Note: the PDK is modified. The flow below ran on ASAP7 with modified .lib files, in which the cells' delays, pin capacitances and power were randomly rescaled. The results are therefore not those of the original ASAP7. The other PDK files (.lef, .gds, wire RC) are unchanged.

[config.mk]
export PLATFORM = asap7
export DESIGN_NAME = stream_mux_rr_flat
export DESIGN_NICKNAME = d
export VERILOG_FILES = /design/src/rtl/stream_mux_pkg.sv /design/src/rtl/stream_mux_rr_if.sv /design/src/rtl/rr_pick.sv /design/src/rtl/stream_mux_rr.sv /design/src/flat_wrapper.sv
export SDC_FILE = /design/constraint.sdc
export NUM_CORES = 1
export LEC_CHECK = 0
export ABC_AREA = 1
export BC_NLDM_LIB_FILES = /design/modified/asap7sc7p5t_AO_RVT_FF_nldm_211120.lib /design/modified/asap7sc7p5t_INVBUF_RVT_FF_nldm_220122.lib /design/modified/asap7sc7p5t_OA_RVT_FF_nldm_211120.lib /design/modified/asap7sc7p5t_SIMPLE_RVT_FF_nldm_211120.lib /design/modified/asap7sc7p5t_SEQ_RVT_FF_nldm_220123.lib
export BUFFER_PORTS_ARGS = -buffer_cell BUFx2_ASAP7_75t_R
export CORE_MARGIN = 1
export CORE_UTILIZATION = 56
export CORNER = BC
export DETAILED_ROUTE_END_ITERATION = 12
export PLACE_DENSITY = 0.87
export SYNTH_ARGS = -nofsm -noshare
export SYNTH_HDL_FRONTEND = slang
export SYNTH_SLANG_ARGS = --single-unit
[constraint.sdc]
# times in ps, capacitances in fF
create_clock -name clk -period 437 [get_ports clk]
set_input_delay 87.4 -clock clk [delete_from_list [all_inputs] [get_ports clk]]
set_output_delay 87.4 -clock clk [all_outputs]
set_load 2 [all_outputs]
[src/rtl/stream_mux_pkg.sv]
// Shared definitions for the round-robin stream multiplexer: channel-index width
// derivation and the packet-lock FSM state type.
package stream_mux_pkg;

  function automatic int sel_w(input int n);
    return (n > 1) ? $clog2(n) : 1;
  endfunction

  typedef enum logic {
    ARB,
    LOCK
  } state_t;

endpackage

[src/rtl/stream_mux_rr_if.sv]
// Stream bundle for stream_mux_rr: N_CH input channels and one output stream.
// STREAM_MUX_LAST_EN adds per-channel in_last and out_last.
interface stream_mux_rr_if
  import stream_mux_pkg::*;
#(
  parameter int N_CH  = 4,
  parameter int WIDTH = 8
);
  localparam int SEL_W = sel_w(N_CH);

  logic [N_CH*WIDTH-1:0] in_data;
  logic [N_CH-1:0]       in_valid;
  logic [N_CH-1:0]       in_ready;
  logic [WIDTH-1:0]      out_data;
  logic                  out_valid;
  logic                  out_ready;
  logic [SEL_W-1:0]      out_sel;
`ifdef STREAM_MUX_LAST_EN
  logic [N_CH-1:0]       in_last;
  logic                  out_last;
`endif

  // The multiplexer itself.
  modport slave (
    input  in_data, in_valid, out_ready,
    output in_ready, out_data, out_valid, out_sel
`ifdef STREAM_MUX_LAST_EN
    , input in_last, output out_last
`endif
  );

  // Producers and consumer around the multiplexer.
  modport master (
    output in_data, in_valid, out_ready,
    input  in_ready, out_data, out_valid, out_sel
`ifdef STREAM_MUX_LAST_EN
    , output in_last, input out_last
`endif
  );

endinterface

[src/rtl/rr_pick.sv]
// Combinational round-robin priority selector: grants the first requesting
// channel at or after ptr, wrapping modulo N_CH.
module rr_pick
  import stream_mux_pkg::*;
#(
  parameter int N_CH = 4
) (
  input  logic [N_CH-1:0]         req,
  input  logic [sel_w(N_CH)-1:0]  ptr,
  output logic [sel_w(N_CH)-1:0]  grant,
  output logic                    any
);
  localparam int SEL_W = sel_w(N_CH);

  // One extra bit so ptr + offset never overflows before the modulo fold.
  logic [SEL_W:0] idx;

  // NOTE: every output gets a default first so no path through the loop infers a latch.
  always_comb begin
    grant = '0;
    any   = 1'b0;
    idx   = '0;
    // Walk offsets from farthest to nearest so the nearest request wins last.
    for (int i = N_CH - 1; i >= 0; i--) begin
      idx = {1'b0, ptr} + (SEL_W + 1)'(i);
      if (idx >= (SEL_W + 1)'(N_CH)) idx = idx - (SEL_W + 1)'(N_CH);
      if (req[idx[SEL_W-1:0]]) begin
        grant = idx[SEL_W-1:0];
        any   = 1'b1;
      end
    end
  end

endmodule

[src/rtl/stream_mux_rr.sv]
// N-channel round-robin stream multiplexer with a single registered output stage.
// Define STREAM_MUX_LAST_EN to hold the grant on one channel until its in_last beat.
module stream_mux_rr
  import stream_mux_pkg::*;
#(
  parameter int N_CH  = 4,
  parameter int WIDTH = 8
) (
  input logic             clk,
  input logic             rst,
  stream_mux_rr_if.slave  bus
);
  localparam int SEL_W = sel_w(N_CH);

  logic [SEL_W-1:0] ptr;
  logic [SEL_W-1:0] grant;
  logic [SEL_W-1:0] ptr_next;
  logic [N_CH-1:0]  req;
  logic [WIDTH-1:0] grant_data;
  logic             any;
  logic             load_en;
  logic             fire;

`ifdef STREAM_MUX_LAST_EN
  state_t state;
  logic   grant_last;

  // While locked, out_sel still names the owning channel, so it doubles as the lock.
  always_comb begin
    req = bus.in_valid;
    if (state == LOCK) req = bus.in_valid & (N_CH'(1) << bus.out_sel);
  end
`else
  assign req = bus.in_valid;
`endif

  rr_pick #(.N_CH(N_CH)) u_pick (
    .req   (req),
    .ptr   (ptr),
    .grant (grant),
    .any   (any)
  );

  assign load_en     = !bus.out_valid || bus.out_ready;
  assign fire        = load_en && any && !rst;
  assign bus.in_ready = fire ? (N_CH'(1) << grant) : '0;
  assign ptr_next    = (grant == SEL_W'(N_CH - 1)) ? '0 : grant + 1'b1;

  always_comb begin
    grant_data = '0;
`ifdef STREAM_MUX_LAST_EN
    grant_last = 1'b0;
`endif
    for (int k = 0; k < N_CH; k++) begin
      if (grant == SEL_W'(k)) begin
        grant_data = bus.in_data[k*WIDTH +: WIDTH];
`ifdef STREAM_MUX_LAST_EN
        grant_last = bus.in_last[k];
`endif
      end
    end
  end

  // NOTE: sequential state uses non-blocking assignments so every register samples pre-edge values.
  always_ff @(posedge clk) begin
    if (rst) begin
      bus.out_valid <= 1'b0;
      bus.out_data  <= '0;
      bus.out_sel   <= '0;
      ptr           <= '0;
`ifdef STREAM_MUX_LAST_EN
      bus.out_last  <= 1'b0;
      state         <= ARB;
`endif
    end else if (load_en) begin
      if (any) begin
        bus.out_valid <= 1'b1;
        bus.out_data  <= grant_data;
        bus.out_sel   <= grant;
        ptr           <= ptr_next;
`ifdef STREAM_MUX_LAST_EN
        bus.out_last  <= grant_last;
        // A non-final beat (re)locks onto its channel; a final beat returns to arbitration.
        state         <= grant_last ? ARB : LOCK;
`endif
      end else begin
        bus.out_valid <= 1'b0;
      end
    end
  end

endmodule

[src/flat_wrapper.sv]
// flat-port wrapper written by rule: the top's interface ports become plain ports
module stream_mux_rr_flat import stream_mux_pkg::*;
#(
  parameter int N_CH  = 4,
  parameter int WIDTH = 8
)
  (clk, rst, bus_in_data, bus_in_valid, bus_out_ready, bus_in_ready, bus_out_data, bus_out_valid, bus_out_sel);
  stream_mux_rr_if #(.N_CH(N_CH), .WIDTH(WIDTH)) bus_i ();
  input logic clk;
  input logic rst;
  input wire logic [$bits(bus_i.in_data)-1:0] bus_in_data;
  input wire logic [$bits(bus_i.in_valid)-1:0] bus_in_valid;
  input wire logic [$bits(bus_i.out_ready)-1:0] bus_out_ready;
  output wire logic [$bits(bus_i.in_ready)-1:0] bus_in_ready;
  output wire logic [$bits(bus_i.out_data)-1:0] bus_out_data;
  output wire logic [$bits(bus_i.out_valid)-1:0] bus_out_valid;
  output wire logic [$bits(bus_i.out_sel)-1:0] bus_out_sel;
  assign bus_i.in_data = bus_in_data;
  assign bus_i.in_valid = bus_in_valid;
  assign bus_i.out_ready = bus_out_ready;
  assign bus_in_ready = bus_i.in_ready;
  assign bus_out_data = bus_i.out_data;
  assign bus_out_valid = bus_i.out_valid;
  assign bus_out_sel = bus_i.out_sel;
  stream_mux_rr #(.N_CH(N_CH), .WIDTH(WIDTH)) u_core (.clk(clk), .rst(rst), .bus(bus_i));
endmodule
[asap7_excerpts/config.mk]
# From asap7/config.mk (excerpt)
# The design's config.mk overrides what is set with ?=.
export DONT_USE_CELLS          = *x1p*_ASAP7* *xp*_ASAP7*
export DONT_USE_CELLS          += SDF* ICG*
export MIN_ROUTING_LAYER       ?= M2
export MIN_CLK_ROUTING_LAYER   ?= M4
export MAX_ROUTING_LAYER       ?= M7
[asap7_excerpts/tech.lef]
# From asap7/lef/asap7_tech_1x_201209.lef (excerpt)
LAYER M1
  TYPE ROUTING ;
  DIRECTION VERTICAL ;
  PITCH 0.036 ;
  WIDTH 0.018 ;
END M1
LAYER M2
  TYPE ROUTING ;
  DIRECTION HORIZONTAL ;
  WIDTH 0.018 ;
  PITCH 0.045 0.036 ;
END M2
LAYER M3
  TYPE ROUTING ;
  DIRECTION VERTICAL ;
  PITCH 0.036 ;
  WIDTH 0.018 ;
END M3
LAYER M4
  TYPE ROUTING ;
  DIRECTION HORIZONTAL ;
  PITCH 0.048 ;
  WIDTH 0.024 ;
END M4
LAYER M5
  TYPE ROUTING ;
  DIRECTION VERTICAL ;
  PITCH 0.048 ;
  WIDTH 0.024 ;
END M5
LAYER M6
  TYPE ROUTING ;
  DIRECTION HORIZONTAL ;
  PITCH 0.064 ;
  WIDTH 0.032 ;
END M6
LAYER M7
  TYPE ROUTING ;
  DIRECTION VERTICAL ;
  PITCH 0.064 ;
  WIDTH 0.032 ;
  TYPE ROUTING ;
  DIRECTION VERTICAL ;
END M7
# From asap7/lef/asap7sc7p5t_28_R_1x_220121a.lef (excerpt)
SITE asap7sc7p5t
  CLASS CORE ;
  SIZE 0.054 BY 0.270 ;
END asap7sc7p5t
[asap7_excerpts/setRC.tcl]
# From asap7/setRC.tcl (excerpt)
# Resistance in kohm and capacitance in fF, per um of wire. Final timing uses extracted values instead.
set_layer_rc -layer M2 -resistance 4.62311E-02 -capacitance 1.84542E-01
set_layer_rc -layer M3 -resistance 3.63251E-02 -capacitance 1.53955E-01
set_layer_rc -layer M4 -resistance 2.03083E-02 -capacitance 1.89434E-01
set_layer_rc -layer M5 -resistance 1.93005E-02 -capacitance 1.71593E-01
set_layer_rc -layer M6 -resistance 1.18619E-02 -capacitance 1.76146E-01
set_layer_rc -layer M7 -resistance 1.25311E-02 -capacitance 1.47030E-01
set_wire_rc -signal -resistance 3.23151E-02 -capacitance 1.73323E-01
set_wire_rc -clock -resistance 5.13971E-02 -capacitance 1.44549E-01
[asap7_excerpts/modified/cells.lib]
/* Modified .lib (not the original ASAP7 values) */
/* An excerpt, not the whole library; the values are the modified ones that the flow read. It holds,
   for a selection of cell families, the type with the most instances after synthesis of the first
   run. Some cells of the worst setup path after synthesis of the first run are included. Delay
   tables are given for some arcs of that path, cut to the rows and columns near its slews and
   loads. Further tables are examples, with their first few index points only. All files have the
   units and conditions of the first. Other cells, attributes and tables are omitted. */
/* /design/modified/asap7sc7p5t_AO_RVT_FF_nldm_211120.lib (modified) */
library (asap7sc7p5t_AO_RVT_FF_nldm_211120) {
  delay_model : table_lookup;
  capacitive_load_unit (1,ff);
  leakage_power_unit : "1pW";
  time_unit : "1ps";
  voltage_unit : "1V";
  nom_voltage : 0.77;
  lu_table_template (delay_template_7x7_x1) {
    variable_1 : input_net_transition;
    variable_2 : total_output_net_capacitance;
  }
  cell (AOI21x1_ASAP7_75t_R) {
    area : 0.11664;
    leakage_power () {
      value : 31.5091;
    }
    pin (Y) {
      direction : output;
      function : "(!A1 * !B) + (!A2 * !B)";
      timing () {
        related_pin : "A1";
        timing_sense : negative_unate;
        timing_type : combinational;
        cell_rise (delay_template_7x7_x1) {
          index_1 ("5, 10, 20");
          index_2 ("0.36, 0.72, 1.44");
          values ( \
            "5.37133, 6.30393, 8.08088", \
            "6.21752, 7.25429, 9.06201", \
            "7.37524, 8.56904, 10.7004" \
          );
        }
      }
    }
    pin (A1) {
      direction : input;
      capacitance : 0.954638;
    }
    pin (A2) {
      direction : input;
      capacitance : 0.839123;
    }
    pin (B) {
      direction : input;
      capacitance : 0.956047;
    }
  }
}
/* /design/modified/asap7sc7p5t_INVBUF_RVT_FF_nldm_220122.lib (modified) */
library (asap7sc7p5t_INVBUF_RVT_FF_nldm_211120) {
  lu_table_template (delay_template_7x7_x1) {
    variable_1 : input_net_transition;
    variable_2 : total_output_net_capacitance;
  }
  power_lut_template (power_template_7x7_x1) {
    variable_1 : input_transition_time;
    variable_2 : total_output_net_capacitance;
  }
  cell (BUFx12f_ASAP7_75t_R) {
    area : 0.26244;
    leakage_power () {
      value : 349.646;
    }
    pin (Y) {
      direction : output;
      function : "A";
      timing () {
        related_pin : "A";
        timing_sense : positive_unate;
        timing_type : combinational;
        cell_rise (delay_template_7x7_x1) {
          index_1 ("10, 20, 40");
          index_2 ("11.52, 23.04");
          values ( \
            "9.08724, 11.0145", \
            "10.593, 12.5284", \
            "12.6577, 14.6258" \
          );
        }
      }
    }
    pin (A) {
      direction : input;
      capacitance : 2.73184;
    }
  }
  cell (INVx1_ASAP7_75t_R) {
    area : 0.04374;
    leakage_power () {
      value : 14.3511;
    }
    pin (Y) {
      direction : output;
      function : "!A";
      timing () {
        related_pin : "A";
        timing_sense : negative_unate;
        timing_type : combinational;
        cell_fall (delay_template_7x7_x1) {
          index_1 ("5, 10");
          index_2 ("0.72, 1.44");
          values ( \
            "3.09775, 4.21", \
            "3.90088, 5.23823" \
          );
        }
      }
      internal_power () {
        related_pin : "A";
        rise_power (power_template_7x7_x1) {
          index_1 ("5, 10, 20");
          index_2 ("0.72, 1.44, 2.88");
          values ( \
            "0.113963, 0.117372, 0.120168", \
            "0.109727, 0.111778, 0.113854", \
            "0.111207, 0.112008, 0.112677" \
          );
        }
      }
    }
    pin (A) {
      direction : input;
      capacitance : 0.704227;
    }
  }
}
/* /design/modified/asap7sc7p5t_OA_RVT_FF_nldm_211120.lib (modified) */
library (asap7sc7p5t_OA_RVT_FF_nldm_211120) {
  lu_table_template (delay_template_7x7_x1) {
    variable_1 : input_net_transition;
    variable_2 : total_output_net_capacitance;
  }
  cell (OA21x2_ASAP7_75t_R) {
    area : 0.10206;
    leakage_power () {
      value : 52.0929;
    }
    pin (Y) {
      direction : output;
      function : "(A1 * B) + (A2 * B)";
      timing () {
        related_pin : "A1";
        timing_sense : positive_unate;
        timing_type : combinational;
        cell_rise (delay_template_7x7_x1) {
          index_1 ("5, 10");
          index_2 ("1.44, 2.88, 5.76");
          values ( \
            "11.5195, 13.3833, 16.5759", \
            "12.5959, 14.4601, 17.6502" \
          );
        }
      }
    }
    pin (A1) {
      direction : input;
      capacitance : 0.630724;
    }
    pin (A2) {
      direction : input;
      capacitance : 0.66146;
    }
    pin (B) {
      direction : input;
      capacitance : 0.649047;
    }
  }
}
/* /design/modified/asap7sc7p5t_SIMPLE_RVT_FF_nldm_211120.lib (modified) */
library (asap7sc7p5t_SIMPLE_RVT_FF_nldm_250407) {
  lu_table_template (delay_template_7x7) {
    variable_1 : input_net_transition;
    variable_2 : total_output_net_capacitance;
  }
  power_lut_template (power_template_7x7) {
    variable_1 : input_transition_time;
    variable_2 : total_output_net_capacitance;
  }
  cell (AND3x1_ASAP7_75t_R) {
    area : 0.08748;
    cell_leakage_power : 49.0065;
    leakage_power () {
      value : 49.0065;
    }
    pin (Y) {
      direction : output;
      function : "(A * B * C)";
    }
    pin (A) {
      direction : input;
      capacitance : 0.659855;
    }
    pin (B) {
      direction : input;
      capacitance : 0.618571;
    }
    pin (C) {
      direction : input;
      capacitance : 0.651871;
    }
  }
  cell (AND4x1_ASAP7_75t_R) {
    area : 0.10206;
    pin (Y) {
      direction : output;
      function : "(A * B * C * D)";
      timing () {
        related_pin : "A";
        timing_sense : positive_unate;
        timing_type : combinational;
        cell_rise (delay_template_7x7) {
          index_1 ("5, 10");
          index_2 ("1.44, 2.88");
          values ( \
            "14.2477, 17.396", \
            "14.9993, 18.1397" \
          );
        }
      }
    }
    pin (A) {
      direction : input;
      capacitance : 0.664166;
    }
    pin (B) {
      direction : input;
      capacitance : 0.619998;
    }
    pin (C) {
      direction : input;
      capacitance : 0.618232;
    }
    pin (D) {
      direction : input;
      capacitance : 0.636357;
    }
  }
  cell (NOR3x1_ASAP7_75t_R) {
    area : 0.16038;
    cell_leakage_power : 18.9098;
    leakage_power () {
      value : 18.9098;
    }
    pin (Y) {
      direction : output;
      function : "(!A * !B * !C)";
      timing () {
        related_pin : "A";
        timing_sense : negative_unate;
        timing_type : combinational;
        cell_rise (delay_template_7x7) {
          index_1 ("5, 10");
          index_2 ("1.44, 2.88");
          values ( \
            "4.88153, 7.08955", \
            "5.65508, 7.86931" \
          );
        }
      }
      internal_power () {
        related_pin : "C";
        rise_power (power_template_7x7) {
          index_1 ("5, 10");
          index_2 ("0.72, 1.44");
          values ( \
            "0.864749, 0.86751", \
            "0.85818, 0.861519" \
          );
        }
      }
    }
    pin (A) {
      direction : input;
      capacitance : 1.44958;
    }
    pin (B) {
      direction : input;
      capacitance : 1.41045;
    }
    pin (C) {
      direction : input;
      capacitance : 1.37077;
    }
  }
  cell (XNOR2x1_ASAP7_75t_R) {
    area : 0.17496;
    cell_leakage_power : 56.0371;
    leakage_power () {
      value : 56.0371;
    }
    pin (Y) {
      direction : output;
      function : "(A * B) + (!A * !B)";
      timing () {
        related_pin : "A";
        timing_sense : non_unate;
        timing_type : combinational;
        cell_rise (delay_template_7x7) {
          index_1 ("5, 10, 20");
          index_2 ("0.72, 1.44");
          values ( \
            "4.96698, 6.29417", \
            "6.01764, 7.31982", \
            "7.67659, 9.29089" \
          );
        }
      }
    }
    pin (A) {
      direction : input;
      capacitance : 1.66441;
    }
    pin (B) {
      direction : input;
      capacitance : 1.68225;
    }
  }
}
/* /design/modified/asap7sc7p5t_SEQ_RVT_FF_nldm_220123.lib (modified) */
library (asap7sc7p5t_SEQ_RVT_FF_nldm_220123) {
  lu_table_template (delay_template_7x7) {
    variable_1 : input_net_transition;
    variable_2 : total_output_net_capacitance;
  }
  power_lut_template (passive_power_template_7x1) {
    variable_1 : input_transition_time;
  }
  cell (DFFHQNx1_ASAP7_75t_R) {
    area : 0.2916;
    leakage_power () {
      value : 58.7722;
    }
    pin (QN) {
      direction : output;
      function : "IQN";
      timing () {
        related_pin : "CLK";
        timing_sense : non_unate;
        timing_type : rising_edge;
        cell_rise (delay_template_7x7) {
          index_1 ("5, 10, 20");
          index_2 ("0.72, 1.44, 2.88");
          values ( \
            "34.0924, 37.4571, 42.9582", \
            "35.6811, 39.0055, 44.5129", \
            "38.2706, 41.6373, 47.1374" \
          );
        }
      }
    }
    pin (CLK) {
      direction : input;
      capacitance : 0.454149;
      internal_power () {
        when : "(!D * !QN)";
        fall_power (passive_power_template_7x1) {
          index_1 ("5, 10");
          values ( \
            "0.540154, 0.535794" \
          );
        }
      }
    }
    pin (D) {
      direction : input;
      capacitance : 0.540574;
    }
    ff (IQN,IQNN) {
      clocked_on : "CLK";
      next_state : "!D";
    }
  }
}
Results with the modified .lib:
## Yosys cells after proc, flatten, opt, wreduce, memory -nomap -nowiden

Index checks and enable logic that the tools add are counted.

| word-level totals | value |
|---|---|
| register bits after elaboration | 13 |
| input bits | 39 |
| output and inout port bits | 15 |
| logic and storage cells | 58 |

| operators by class | value |
|---|---|
| add/subtract/negate cells | 8 |
| $lt $le $gt $ge | 8 |
| eq/ne operators | 3 |
| shifts and indexed selects | 1 |
| multiplexer cells | 27 |
| reduce and logical (&&, ||, !) cells | 7 |

Operators with widths:

| kind | count |
|---|---|
| two-way mux 8 bit | 4 |
| two-way mux 2 bit | 9 |
| < comparator 2 x 3 -> 1 bit, second input constant | 4 |
| >= comparator 3 bit, second input constant | 3 |
| two-way mux 1 bit | 9 |
| binary-select mux 1 bit (select 2 bit) | 4 |
| subtractor 2 x 1 -> 2 bit, second input constant | 4 |
| adder 2 x 2 -> 3 bit, second input constant | 2 |
| == test 2 bit, second input constant | 2 |
| two-way mux 4 bit | 1 |
| << shifter 1 x 2 -> 4 bit, first input constant | 1 |
| adder 2 x 1 -> 3 bit, second input constant | 1 |
| >= comparator 2 x 3 -> 1 bit, second input constant | 1 |
| adder 2 x 1 -> 2 bit, second input constant | 1 |
| == test 2 x 1 -> 1 bit, second input constant | 1 |
| logical AND 1 bit | 2 |
| zero test 1 bit | 2 |
| zero test 2 bit | 1 |
| AND reduction 2 bit | 1 |
| logical OR 1 bit | 1 |

## Longest topological paths before layout

Gate-level depths: netlist of the first run.

| logic depth | value |
|---|---|
| depth after elaboration | 14 |
| gate-level depth with buffers | 15 |
| gate-level depth less buffers | 13 |

## By module

A second synthesis of the first run with hierarchy kept.

| unflattened totals | value |
|---|---|
| cells, all modules | 188 |
| area total of the unflattened synthesis | 22.162 um^2 |

Modules (own cells, without submodules):

| module | instances | cells an instance | area an instance (um^2) | seq. area each (um^2) |
|---|---|---|---|---|
| stream_mux_rr | 1 | 140 | 17.336 | 3.791 |
| rr_pick | 1 | 48 | 4.826 | 0.000 |

## Worst setup path before layout of the first run

Ideal clock, no wire load.

| timing path | value |
|---|---|
| path kind | in2out |
| start point | input bus_in_valid[2] |
| end point | output bus_in_ready[1] |
| arrival time | 172.0 ps |
| data required time | 349.6 ps |
| slack | 177.6 ps |
| stages | 12 |
| buffers on the path | 1 |
| path through | INVx1 > NOR2x1 > NOR2x2 > NOR2x2 > NOR2x1 > INVx1 > NOR2x1 > NOR3x1 > NOR2x2 > INVx4 > BUFx12f > AND4x1 |

| between the ends | value |
|---|---|
| cells in the longest elaborated chain, start to end | 9 |
| elaborated cells between the ends (all ways) | 20 |
| those cells by class | shift (1); mux (17); reduce/logical (2) |

RTL lines:

| element | line | source |
|---|---|---|
| start, declared | flat_wrapper.sv:12 | `input wire logic [$bits(bus_i.in_valid)-1:0] bus_in_valid;` |
| binary-select mux 1 bit (select 2 bit) | rr_pick.sv:27 | `if (req[idx[SEL_W-1:0]]) begin` |
| two-way mux 1 bit (implied by the code) | rr_pick.sv:27 |  |
| two-way mux 1 bit (4 in a row) | rr_pick.sv:27 |  |
| logical AND 1 bit (2 in a row) | stream_mux_rr.sv:45 | `assign fire = load_en && any && !rst;` |
| two-way mux 4 bit * | stream_mux_rr.sv:46 | `assign bus.in_ready = fire ? (N_CH'(1) << grant) : '0;` |
| end, declared | flat_wrapper.sv:14 | `output wire logic [$bits(bus_i.in_ready)-1:0] bus_in_ready;` |

Mark *: on every way between the ends. The rest lies on a longest branch, timed or not. The select of a mux whose other input is x is not followed.

## Worst setup path in the final report of the first run

| timing path | value |
|---|---|
| start point | register u_core.ptr[0] |
| end point | output bus_in_ready[0] |

| between the ends | value |
|---|---|
| cells in the longest elaborated chain, start to end | 12 |
| elaborated cells between the ends (all ways) | 35 |
| those cells by class | add/sub (7); order compare (4); shift (1); mux (21); reduce/logical (2) |

RTL lines:

| element | line | source |
|---|---|---|
| start, declared | stream_mux_rr.sv:15 | `logic [SEL_W-1:0] ptr;` |
| start signal, assigned | stream_mux_rr.sv:80 | `ptr <= ptr_next;` |
| adder 2 x 2 -> 3 bit | rr_pick.sv:25 | `idx = {1'b0, ptr} + (SEL_W + 1)'(i);` |
| >= comparator 3 bit or subtractor 2 x 1 -> 2 bit (tied branches) | rr_pick.sv:26 | `if (idx >= (SEL_W + 1)'(N_CH)) idx = idx - (SEL_W + 1)'(N_CH);` |
| two-way mux 2 bit | rr_pick.sv:26 |  |
| binary-select mux 1 bit (select 2 bit) | rr_pick.sv:27 |  |
| two-way mux 1 bit (implied by the code) | rr_pick.sv:27 |  |
| two-way mux 1 bit (4 in a row) | rr_pick.sv:27 |  |
| logical AND 1 bit (2 in a row) | stream_mux_rr.sv:45 |  |
| two-way mux 4 bit * | stream_mux_rr.sv:46 |  |

Marks and branches as above.

## The excerpt's cells in the synthesized netlist of the first run

Instances and area:

| cell type | count | area (um^2) |
|---|---|---|
| INVx1 | 46 | 2.012 |
| NOR3x1 | 37 | 5.934 |
| AOI21x1 | 17 | 1.983 |
| DFFHQNx1 | 13 | 3.791 |
| OA21x2 | 7 | 0.714 |
| AND3x1 | 4 | 0.350 |
| BUFx12f | 2 | 0.525 |
| XNOR2x1 | 1 | 0.175 |
| AND4x1 | 1 | 0.102 |
| types not in the excerpt (15) | 53 | 5.511 |
| all cells | 181 | 21.097 |

## Cell delays on the worst setup path before layout of the first run

Ideal clock, no wire load.

| start of the path | value |
|---|---|
| path kind | in2out |
| arrival at the input port | 87.4 ps |

Arc by arc:

| cell type | arc | edge in and out | input transition (ps) | fanout | load (fF) | cell delay (ps) | arrival at the output (ps) |
|---|---|---|---|---|---|---|---|
| INVx1 | A to Y | rise to fall | 0.0 | 1 | 1.11 | 2.8 | 90.2 |
| NOR2x1 | B to Y | fall to rise | 4.0 | 1 | 2.06 | 5.3 | 95.5 |
| NOR2x2 | A to Y | rise to fall | 8.8 | 4 | 4.45 | 6.7 | 102.2 |
| NOR2x2 | B to Y | fall to rise | 8.9 | 2 | 2.18 | 4.7 | 106.9 |
| NOR2x1 | A to Y | rise to fall | 6.1 | 2 | 1.66 | 5.5 | 112.4 |
| INVx1 | A to Y | fall to rise | 7.2 | 1 | 1.12 | 4.6 | 116.9 |
| NOR2x1 | B to Y | rise to fall | 5.9 | 1 | 1.44 | 4.5 | 121.4 |
| NOR3x1 | A to Y | fall to rise | 6.8 | 1 | 2.06 | 6.1 | 127.5 |
| NOR2x2 | A to Y | rise to fall | 10.3 | 7 | 10.55 | 11.1 | 138.6 |
| INVx4 | A to Y | fall to rise | 17.5 | 5 | 7.86 | 8.1 | 146.7 |
| BUFx12f | A to Y | rise to rise | 10.5 | 10 | 13.71 | 9.5 | 156.3 |
| AND4x1 | A to Y | rise to rise | 7.0 | 1 | 2.00 | 15.8 | 172.0 |

| at the end point | value |
|---|---|
| arrival time | 172.0 ps |
| data required time | 349.6 ps |
| slack | 177.6 ps |

Results with the modified .lib:
==> impl_metrics.yaml, run 1 <==
run_status:
  status: "finished clean"
placed_design:
  gp_congestion: 0.472
  io_buffers: 53
  detailed_place.area_sq_um: 25.1
  dpl.hpwl_microns: 320
worst_hold_path:
  min_path_type: "reg2reg"
logic_synthesis:
  synth-seq-area-share_pct: 18.0
  synth_nets: 220
  synth_top_flop_cell: "DFFHQNx1"
  postSynthCellCount: 181
  synth-xor-area-share_pct: 1.66
  synthAdderAreaFrac_pct: 0
  async_flop_share_pct: 0
  avgSynthCellArea_sq_um: 0.117
  synth_area_sq_um: 21.1
  synth_cell_type_count: 24
  netlist.area_leader.share_pct: 28.1
  ys_ff_latch: 13
  yosysTopAreaCell: "NOR3x1"
  synth_compound_area_share_pct: 18.6
  synthSimpleGateAreaFrac_pct: 45.6
  synth_warnings: 1
  netlist_top_cells_area: "NOR3x1 28%, DFFHQNx1 18%, INVx1 9.5%, AOI21x1 9.4%, NOR2x1 9.1%"
  synth_comb_area_leader: "simple AND/OR/NAND/NOR gates"
  yosysMostFrequentCell: "INVx1"
  ys_top_cells_by_count: "46 x INVx1, 37 x NOR3x1, 22 x NOR2x1, 17 x AOI21x1, 13 x DFFHQNx1"
global_route:
  grt_use_total_pct: 7.47
  grt_pass1_wl_microns: 636
  grt_max_degree: 21
  grt_use_m4_pct: 3.10
  top_usage_layer: "M3"
  use_m3_pct: 15.7
  grt_pass1_vias: 1610
  use_m2_pct: 13.2
  globalRoute.totalOverflow: 0
drt:
  drt_iter0_markers: 17
  detail-route-antenna-nets: 0
  wl_m2_microns: 120
  vias: 1473
  m4_length_microns: 35
  route.detailed.drc: 0
  wl_m3_microns: 180
  vias_per_cell: 5.38
  wire_per_inst_microns: 1.35
  drt-total-wl_microns: 370
  drt_first_pass_iters: 2
clock_network:
  htreeDepth: 1
  numCtsBuffers: 3
  clock-root-buffer: "BUFx2"
  cts.path.max_buffers: 2
  cts.clk_slew.worst_paths_ps: 11
  cts-resized-gates: 0
  cts_tree: "done"
  cts_sinks: 13
  hold_buffers: 0
  insertion_delay_ps: 18
  post-cts-setup-buffers: 0
worst_setup_path:
  crit_buf_inv: 3
  cp_max_fo: 16
  cp_slowest_cell: "DFFHQNx1"
  critPathArrivalTime_ps: 234
  critPathTopFamily: "flip-flops"
  cp_slowest_stage_delay_ps: 85
  start_kind: "register"
  path_class: "reg2out"
  required_ps: 350
  end_kind: "output pin"
  path_cells: "INVx8, NOR2x2, NOR2x2, NOR2x1, INVx1, OA21x2, OAI21x1, NOR2x1, AND3x1, BUFx2"
floorplanning:
  start_util_pct: 58.2
  die-area_sq_um: 66.2
  die_height_microns: 8.14
  die_x_microns: 8.14
  io_pins: 54
  core.rowCount: 22
  core_area_sq_um: 36.2
timing:
  tightestPinTransition_ps: 117
  timing.hold.ws_ps: 42.3
  fin_skew_ps: 0.793
  finalHoldViolations: 0
  rsz0062_at_grt: "no"
  max_slew_margin_pct: 63.5
  setup_violations: 0
  drv_slew: 0
  fin_setup_tns_ps: 0
  max_freq_mhz: 3110
  fin_crit_ps: 321
  finalCritPeriodShare_pct: 73.6
power_and_ir_drop:
  power_density_nw_per_um2: 19600
  p_leak_nw: 5.93
  max-vdd-ir-drop_uv: 7230
flow_run:
  max-cap-violations: 0
layout:
  antenna_cells: 0
  stdcell_area_sq_um: 25.4
  area_growth_pct: 20.5
  drive_gt1_share_pct: 33.5
  final.fill_count: 207
  seq_area_sq_um: 3.79
  multi_input_area_sq_um: 13.9
  fin_nets: 270
flip-flops by register name, summed over array words and instances, names as in the netlist:
name / flops
u_core.bus.out_valid: 1
u_core.ptr: 2
u_core.bus.out_sel: 2
u_core.bus.out_data: 8
power breakdown:
group          switching (W)  internal [W]  leakage [nW]
logic               0.000276      0.000114          5.01
clock network      0.0000143     0.0000126         0.117
registers          0.0000222     0.0000585         0.809
per-stage QoR:
stage	total power (W)	utilization (%)	setup WS, ps	std cells
3_5_place_dp	0.000475	69.3	129	270
4_1_cts	0.000501	70.2	116	274
2_1_floorplan	0.000467	-	178	181
6_report	0.000498	70.2	116	274
5_1_grt	0.000519	70.2	107	274
3_3_place_gp	0.000470	69.3	131	270
worst paths after layout:
kind	from	end	slack, ps	cells past startpoint
min reg2reg	u_core.bus.out_data[4]$_SDFFE_PP0P_	u_core.bus.out_data[4]$_SDFFE_PP0P_	42	2
min	u_core.bus.out_data[4]$_SDFFE_PP0P_	u_core.bus.out_data[4]$_SDFFE_PP0P_	42	2
max	u_core.ptr[0]$_SDFFE_PP0P_	bus_in_ready[0]	116	10
max reg2reg	u_core.ptr[0]$_SDFFE_PP0P_	u_core.ptr[1]$_SDFFE_PP0P_	215	10
cells in the final DEF, fill, tap and decap left out:
| master | Yosys | final |
|---|---|---|
| AOI21x1 | 17 | 17 |
| INVx4 | 1 | 1 |
| XNOR2x1 | 1 | 1 |
| INVx1 | 46 | 46 |
| XOR2x1 | 1 | 1 |
| INVx2 | 1 | 1 |
| OA21x2 | 7 | 7 |
| OAI21x1 | 1 | 1 |
| NOR3x1 | 37 | 37 |
| NOR2x1 | 22 | 22 |
| INVx8 | 1 | 1 |
| AND3x1 | 4 | 4 |
| AND2x4 | 1 | 1 |
| DFFHQNx1 | 13 | 13 |
| BUFx2 | 2 | 57 |
| OA22x2 | 1 | 1 |
| AO21x1 | 9 | 9 |
| AND4x1 | 1 | 1 |
| AOI211x1 | 1 | 1 |
| NOR2x2 | 8 | 8 |
cell type report:
| cell class | count | share of cell area, % |
|---|---|---|
| tap | 44 | 5.05 |
| sequential | 13 | 14.9 |
| clock buffer | 4 | 1.15 |
| timing repair buffer | 53 | 15.2 |
| multi-input combinational | 111 | 54.6 |
| inverter | 49 | 9.06 |
routing by layer:
layer | up-vias | part of all wire [%]
M7 | - | 0
M4 | 32 | 9.5
M3 | 69 | 49
M5 | 0 | 8.9
M1 | 661 | -
M6 | 0 | 0
M2 | 711 | 32
worst reg2reg max path, stage by stage (launching register included):
cell,delay [ps]
DFFHQNx1,85
INVx8,12
NOR2x2,6
NOR2x2,6
NOR2x1,5
INVx1,3
OA21x2,13
OAI21x1,44
NOR2x1,24
NOR2x1,6
OA21x2,11
kinds of logic (layout without fill, tap and decap cells):
kind of cell,count (synthesis),in the layout
AOI/OAI and AO/OA,36,36
xor gates and xnor gates,2,2
buffers and inverters,57,106
DFF,13,13
and+or+nand+nor,73,73
(Power assumes the default switching activity.)
==> run 2: changes to the inputs <==
--- a/config.mk
+++ b/config.mk
@@ -9,10 +9,10 @@
 export BC_NLDM_LIB_FILES = /design/modified/asap7sc7p5t_AO_RVT_FF_nldm_211120.lib /design/modified/asap7sc7p5t_INVBUF_RVT_FF_nldm_220122.lib /design/modified/asap7sc7p5t_OA_RVT_FF_nldm_211120.lib /design/modified/asap7sc7p5t_SIMPLE_RVT_FF_nldm_211120.lib /design/modified/asap7sc7p5t_SEQ_RVT_FF_nldm_220123.lib
 export BUFFER_PORTS_ARGS = -buffer_cell BUFx2_ASAP7_75t_R
 export CORE_MARGIN = 1
-export CORE_UTILIZATION = 56
+export CORE_UTILIZATION = 52
 export CORNER = BC
 export DETAILED_ROUTE_END_ITERATION = 12
-export PLACE_DENSITY = 0.87
+export PLACE_DENSITY = 0.82
 export SYNTH_ARGS = -nofsm -noshare
 export SYNTH_HDL_FRONTEND = slang
 export SYNTH_SLANG_ARGS = --single-unit
==> constraint.sdc (replaced) <==
# times in ps, capacitances in fF
create_clock -name clk -period 330 [get_ports clk]
set_input_delay 66 -clock clk [delete_from_list [all_inputs] [get_ports clk]]
set_output_delay 66 -clock clk [all_outputs]
set_load 2 [all_outputs]
Results with the modified .lib:
==> run 2 against run 1 <==
  * Sequential share of layout area decreased by 0.14 points
  * Setup slack got worse by 53 ps
  * Via count increased by 3.1%
  * Non-clock buffer count increased by 2
  * Largest cell class unchanged
  * Largest power group unchanged
==> impl_metrics.yaml, run 2 (synthesis results as in run 1) <==
clock_network:
  insertion_delay_ps: 18
  cts_tree: "done"
  cts.clk_slew.worst_paths_ps: 10
  htreeDepth: 1
  post-cts-setup-buffers: 0
  numCtsBuffers: 3
  cts-resized-gates: 0
  clock-root-buffer: "BUFx2"
  hold_buffers: 0
  cts.path.max_buffers: 2
  cts_sinks: 13
global_route:
  top_usage_layer: "M3"
  grt_max_degree: 21
  grt_pass1_wl_microns: 646
  grt_use_total_pct: 7.37
  use_m3_pct: 14.2
  grt_pass1_vias: 1634
  use_m2_pct: 13.6
  grt_use_m4_pct: 2.96
  globalRoute.totalOverflow: 0
worst_setup_path:
  crit_buf_inv: 4
  cp_slowest_stage_delay_ps: 57
  critPathArrivalTime_ps: 202
  rrSetupSlack_ps: 143
  startpoint: "u_core.ptr[1]$_SDFFE_PP0P_"
  crit_path_frequent_cell: "NOR2x1"
  end_kind: "output pin"
  r2r_start: "u_core.ptr[1]$_SDFFE_PP0P_"
  cp_max_fo: 16
  start_kind: "register"
  critPathTopFamily: "simple AND/OR/NAND/NOR gates"
  path_cells: "INVx1, NOR3x1, NOR2x1, INVx1, AOI21x1, NOR2x1, NOR2x2, INVx4, NOR2x1, AND3x1, BUFx2"
  required_ps: 264
  path_class: "reg2out"
  ff2ff_path_depth: 11
  cp_slowest_cell: "DFFHQNx1"
  r2r_end: "u_core.bus.out_data[2]$_SDFFE_PP0P_"
power_and_ir_drop:
  max-vdd-ir-drop_uv: 8360
  power_density_nw_per_um2: 26100
  p_leak_nw: 6.03
timing:
  fin_crit_ps: 268
  finalHoldViolations: 0
  finalCritPeriodShare_pct: 81.1
  drv_slew: 0
  rsz0062_at_grt: "no"
  setup_ws_ps: 62.4
  max_slew_margin_pct: 76.3
  tightestPinTransition_ps: 75.9
  max_freq_mhz: 3740
  fin_setup_tns_ps: 0
  fin_skew_ps: 0.947
  setup_violations: 0
placed_design:
  io_buffers: 53
  dpl.hpwl_microns: 328
  pre_cts_ws_ps: 70.9
  placedCellCount: 274
  gp_congestion: 0.509
floorplanning:
  start_util_pct: 53.8
  die_x_microns: 8.37
  core_area_sq_um: 39.2
  io_pins: 54
  core.rowCount: 23
  die_height_microns: 8.37
  die-area_sq_um: 70.0
drt:
  wire_per_inst_microns: 1.38
  drt-total-wl_microns: 385
  vias: 1519
  drt_iter0_markers: 17
  drt_first_pass_iters: 2
  detail-route-antenna-nets: 0
  vias_per_cell: 5.46
  route.detailed.drc: 0
layout:
  final_util_pct: 65.4
  instances_no_fill: 278
  antenna_cells: 0
  fin_nets: 272
  area_growth_pct: 21.6
  drive_gt1_share_pct: 34.1
  top_register: "u_core.bus.out_data"
  mostFrequentLayoutCell: "BUFx2"
  most-common-layout-cells: "57 x BUFx2, 46 x INVx1, 37 x NOR3x1"
  largest_reg_flops: 8
  largest_registers: "u_core.bus.out_data (8), u_core.bus.out_sel (2), u_core.ptr (2)"
worst_hold_path:
  min_to: "u_core.ptr[0]$_SDFFE_PP0P_"
  hold-path-cell-count: 1
  min_path_type: "reg2reg"
  hold_start: "u_core.ptr[0]$_SDFFE_PP0P_"
run_status:
  status: "finished clean"
flow_run:
  max-cap-violations: 0
run 2: cell count changes in the layout (fill, tap and decap cells not counted):
cell,change
BUFx3,+2
run 2: per-stage QoR:
step / cell area (sq um) / total power, W / hold slack, ps
2_1_floorplan: 21.1 / 0.000618 / 40.8
3_3_place_gp: 25.4 / 0.000631 / 38.1
3_5_place_dp: 25.4 / 0.000637 / 37.8
4_1_cts: 25.7 / 0.000673 / 40.8
5_1_grt: 25.7 / 0.000696 / 42.6
6_report: 25.7 / 0.000669 / 41.2
run 2: cell type report:
cell class | instances | area [sq um]
Clock buffer | 4 | 0.292
Fill cell | 217 | 13.6
Inverter | 49 | 2.30
Multi-Input combinational cell | 111 | 13.9
Sequential cell | 13 | 3.79
Tap cell | 46 | 1.34
Timing Repair Buffer | 55 | 4.04
run 2: worst reg2reg max path, stage delays in order, from the launching register on:
cell and delay, ps:
DFFHQNx1 57, INVx1 18, NOR3x1 11, NOR2x1 7, INVx1 4, AOI21x1 8
NOR2x1 6, NOR2x2 20, INVx4 18, NOR2x1 14, AOI21x1 8, AOI21x1 9
run 2: how the worst max path moves through the flow:
| stage | endpoint | slack, ps | depth (start not counted) |
|---|---|---|---|
| final | bus_in_ready[0] | 62 | 11 |
| after global routing | bus_in_ready[0] | 56 | 11 |
| after CTS | bus_in_ready[0] | 62 | 11 |
| after detailed placement | bus_in_ready[0] | 71 | 14 |
| after global placement | bus_in_ready[0] | 74 | 14 |
| after floorplan | bus_in_ready[1] | 113 | 12 |
run 2: layer usage:
layer  vias to the layer above  wire, microns
M5                           0             40
M2                         755            132
M7                           -              0
M3                          67            178
M6                           0              0
M1                         666              -
M4                          31             34
run 2: power breakdown:
part | internal [W] | switching, W | total (W)
clock | 0.0000168 | 0.0000191 | 0.0000358
combinational | 0.000157 | 0.000382 | 0.000539
sequential | 0.0000774 | 0.0000165 | 0.0000940
==> run 3: changes to the inputs <==
--- a/config.mk
+++ b/config.mk
@@ -9,10 +9,10 @@
 export BC_NLDM_LIB_FILES = /design/modified/asap7sc7p5t_AO_RVT_FF_nldm_211120.lib /design/modified/asap7sc7p5t_INVBUF_RVT_FF_nldm_220122.lib /design/modified/asap7sc7p5t_OA_RVT_FF_nldm_211120.lib /design/modified/asap7sc7p5t_SIMPLE_RVT_FF_nldm_211120.lib /design/modified/asap7sc7p5t_SEQ_RVT_FF_nldm_220123.lib
 export BUFFER_PORTS_ARGS = -buffer_cell BUFx2_ASAP7_75t_R
 export CORE_MARGIN = 1
-export CORE_UTILIZATION = 52
+export CORE_UTILIZATION = 47
 export CORNER = BC
 export DETAILED_ROUTE_END_ITERATION = 12
-export PLACE_DENSITY = 0.82
+export PLACE_DENSITY = 0.78
 export SYNTH_ARGS = -nofsm -noshare
 export SYNTH_HDL_FRONTEND = slang
 export SYNTH_SLANG_ARGS = --single-unit
==> constraint.sdc (replaced) <==
# times in ps, capacitances in fF
create_clock -name clk -period 230 [get_ports clk]
set_input_delay 46 -clock clk [delete_from_list [all_inputs] [get_ports clk]]
set_output_delay 46 -clock clk [all_outputs]
set_load 2 [all_outputs]
Results with the modified .lib:
==> run 3 against run 2 <==
  * Register-to-register slack got worse by 90 ps
  * Highest routed layer unchanged
  * Largest cell class unchanged
  * Count of clock-buffer cells in the layout stayed put
  * Total power increased by 51%
  * Global-route usage down 0.72 points
==> impl_metrics.yaml, run 3 (synthesis results as in run 1) <==
timing:
  fin_skew_ps: 0.980
  tightestPinTransition_ps: 74.7
  finalCritPeriodShare_pct: 94.3
  fin_crit_ps: 217
  setup_violations: 0
  finalHoldViolations: 0
  max_freq_mhz: 4610
  rsz0062_at_grt: "no"
  drv_slew: 0
  timing.hold.ws_ps: 35.5
  max_slew_margin_pct: 76.6
  fin_setup_tns_ps: 0
worst_setup_path:
  ff2ff_path_depth: 8
  required_ps: 184
  cp_max_fo: 14
  r2r_start: "u_core.ptr[0]$_SDFFE_PP0P_"
  start_kind: "register"
  end_kind: "output pin"
  critPathArrivalTime_ps: 171
  path_class: "reg2out"
  startpoint: "u_core.ptr[0]$_SDFFE_PP0P_"
floorplanning:
  core_area_sq_um: 43.0
  start_util_pct: 49.0
  core.rowCount: 24
  die_height_microns: 8.70
  die-area_sq_um: 75.7
  io_pins: 54
  die_x_microns: 8.70
layout:
  mostFrequentLayoutCell: "BUFx2"
  top_register: "u_core.bus.out_data"
  drive_gt1_share_pct: 35.4
  largest_reg_flops: 8
  area_growth_pct: 24.1
  most-common-layout-cells: "57 x BUFx2, 46 x INVx1, 37 x NOR3x1"
  largest_registers: "u_core.bus.out_data (8), u_core.bus.out_sel (2), u_core.ptr (2)"
  antenna_cells: 0
  stdcell_area_sq_um: 26.2
  final.fill_count: 221
  fin_nets: 277
  final_util_pct: 60.8
drt:
  drt-total-wl_microns: 392
  wl_m2_microns: 142
  drt_first_pass_iters: 2
  detail-route-antenna-nets: 0
  drt_iter0_markers: 11
  vias_per_cell: 5.50
  route.detailed.drc: 0
  m4_length_microns: 39
  wl_m3_microns: 184
  wire_per_inst_microns: 1.38
  vias: 1568
global_route:
  grt_pass1_vias: 1608
  globalRoute.totalOverflow: 0
  grt_pass1_wl_microns: 653
  grt_max_degree: 21
  grt_use_total_pct: 6.65
clock_network:
  clock-root-buffer: "BUFx2"
  cts.path.max_buffers: 2
  htreeDepth: 1
  cts_tree: "done"
  cts_sinks: 13
  cts.clk_slew.worst_paths_ps: 10
  insertion_delay_ps: 18
  hold_buffers: 0
  numCtsBuffers: 3
power_and_ir_drop:
  clkPwrFrac_pct: 5.0
  switching_share_pct: 60.6
  power_density_nw_per_um2: 38500
  seqPwrFrac_pct: 12.6
  p_leak_nw: 6.31
  p_switching_w: 0.000611
  max-vdd-ir-drop_uv: 11800
  finalPower_w: 0.00101
  p_int_w: 0.000398
  share_comb_of_total_power_pct: 82.4
run_status:
  status: "finished clean"
worst_hold_path:
  hold_start: "bus_in_data[24]"
  hold-path-cell-count: 3
  min_path_type: "in2reg"
placed_design:
  gp_congestion: 0.502
  detailed_place.area_sq_um: 25.7
  dpl.hpwl_microns: 336
  io_buffers: 53
flow_run:
  max-cap-violations: 0
run 3: cell types whose count changed in the layout (fill, tap and decap cells not counted), sizes merged:
cell / before / now
BUF: 59 / 64
run 3: worst paths after layout:
kind	to	slack, ps
worst min-delay path	u_core.bus.out_data[0]$_SDFFE_PP0P_	36
worst max register to register	u_core.bus.out_data[3]$_SDFFE_PP0P_	53
worst max-delay path	bus_in_ready[2]	13
worst min register to register	u_core.bus.out_data[6]$_SDFFE_PP0P_	42
run 3: power groups by stage:
stage               clock network, W  logic (W)  registers (W)
floorplan                          0   0.000758       0.000129
global placement                   0   0.000803       0.000129
detailed placement                 0   0.000812       0.000129
CTS                        0.0000515   0.000814       0.000127
global route               0.0000546   0.000870       0.000128
finish                     0.0000506   0.000831       0.000127
run 3: timing repair:
item                                    in CTS  in global routing
endpoints found under the setup margin       0                  2
resized for setup                            0                  1
endpoints found under the hold margin        0                  0
setup buffers                                0                  2
run 3: critical path, cell delays in order (launching register included):
cell      delay, ps
DFFHQNx1         36
BUFx3            16
INVx8             6
NOR2x2            6
NOR3x1            8
NOR2x1            6
INVx2             4
AOI21x1           8
NOR2x1            6
NOR2x2            8
INVx5             9
NOR2x1           10
AND3x1           13
BUFx2             9
run 3: metrics by stage:
step / setup WS, ps / std cells
global placement: 25.5 / 279
detailed placement: 23.7 / 279
global route: 7.91 / 285
CTS: 3.74 / 283
floorplan: 46.6 / 181
finish: 13.2 / 285
run 3: final cells by class:
cell class / count / area, sq um / area share (%)
repair buffers: 60 / 4.48 / 17.1
multi-input cells: 111 / 13.9 / 53.1
flip-flops and latches: 13 / 3.79 / 14.5
clock buffers: 4 / 0.292 / 1.11
well taps: 48 / 1.40 / 5.35
inverters: 49 / 2.32 / 8.86
run 3: layer usage:
| layer | track usage [%] | share of wire (%) | vias up |
|---|---|---|---|
| M7 | 0 | 0 | - |
| M2 | 12.7 | 36 | 778 |
| M3 | 13.6 | 47 | 87 |
| M5 | 3.11 | 6.4 | 0 |
| M4 | 2.97 | 9.9 | 28 |
| M6 | 0 | 0 | 0 |
| M1 | - | - | 675 |
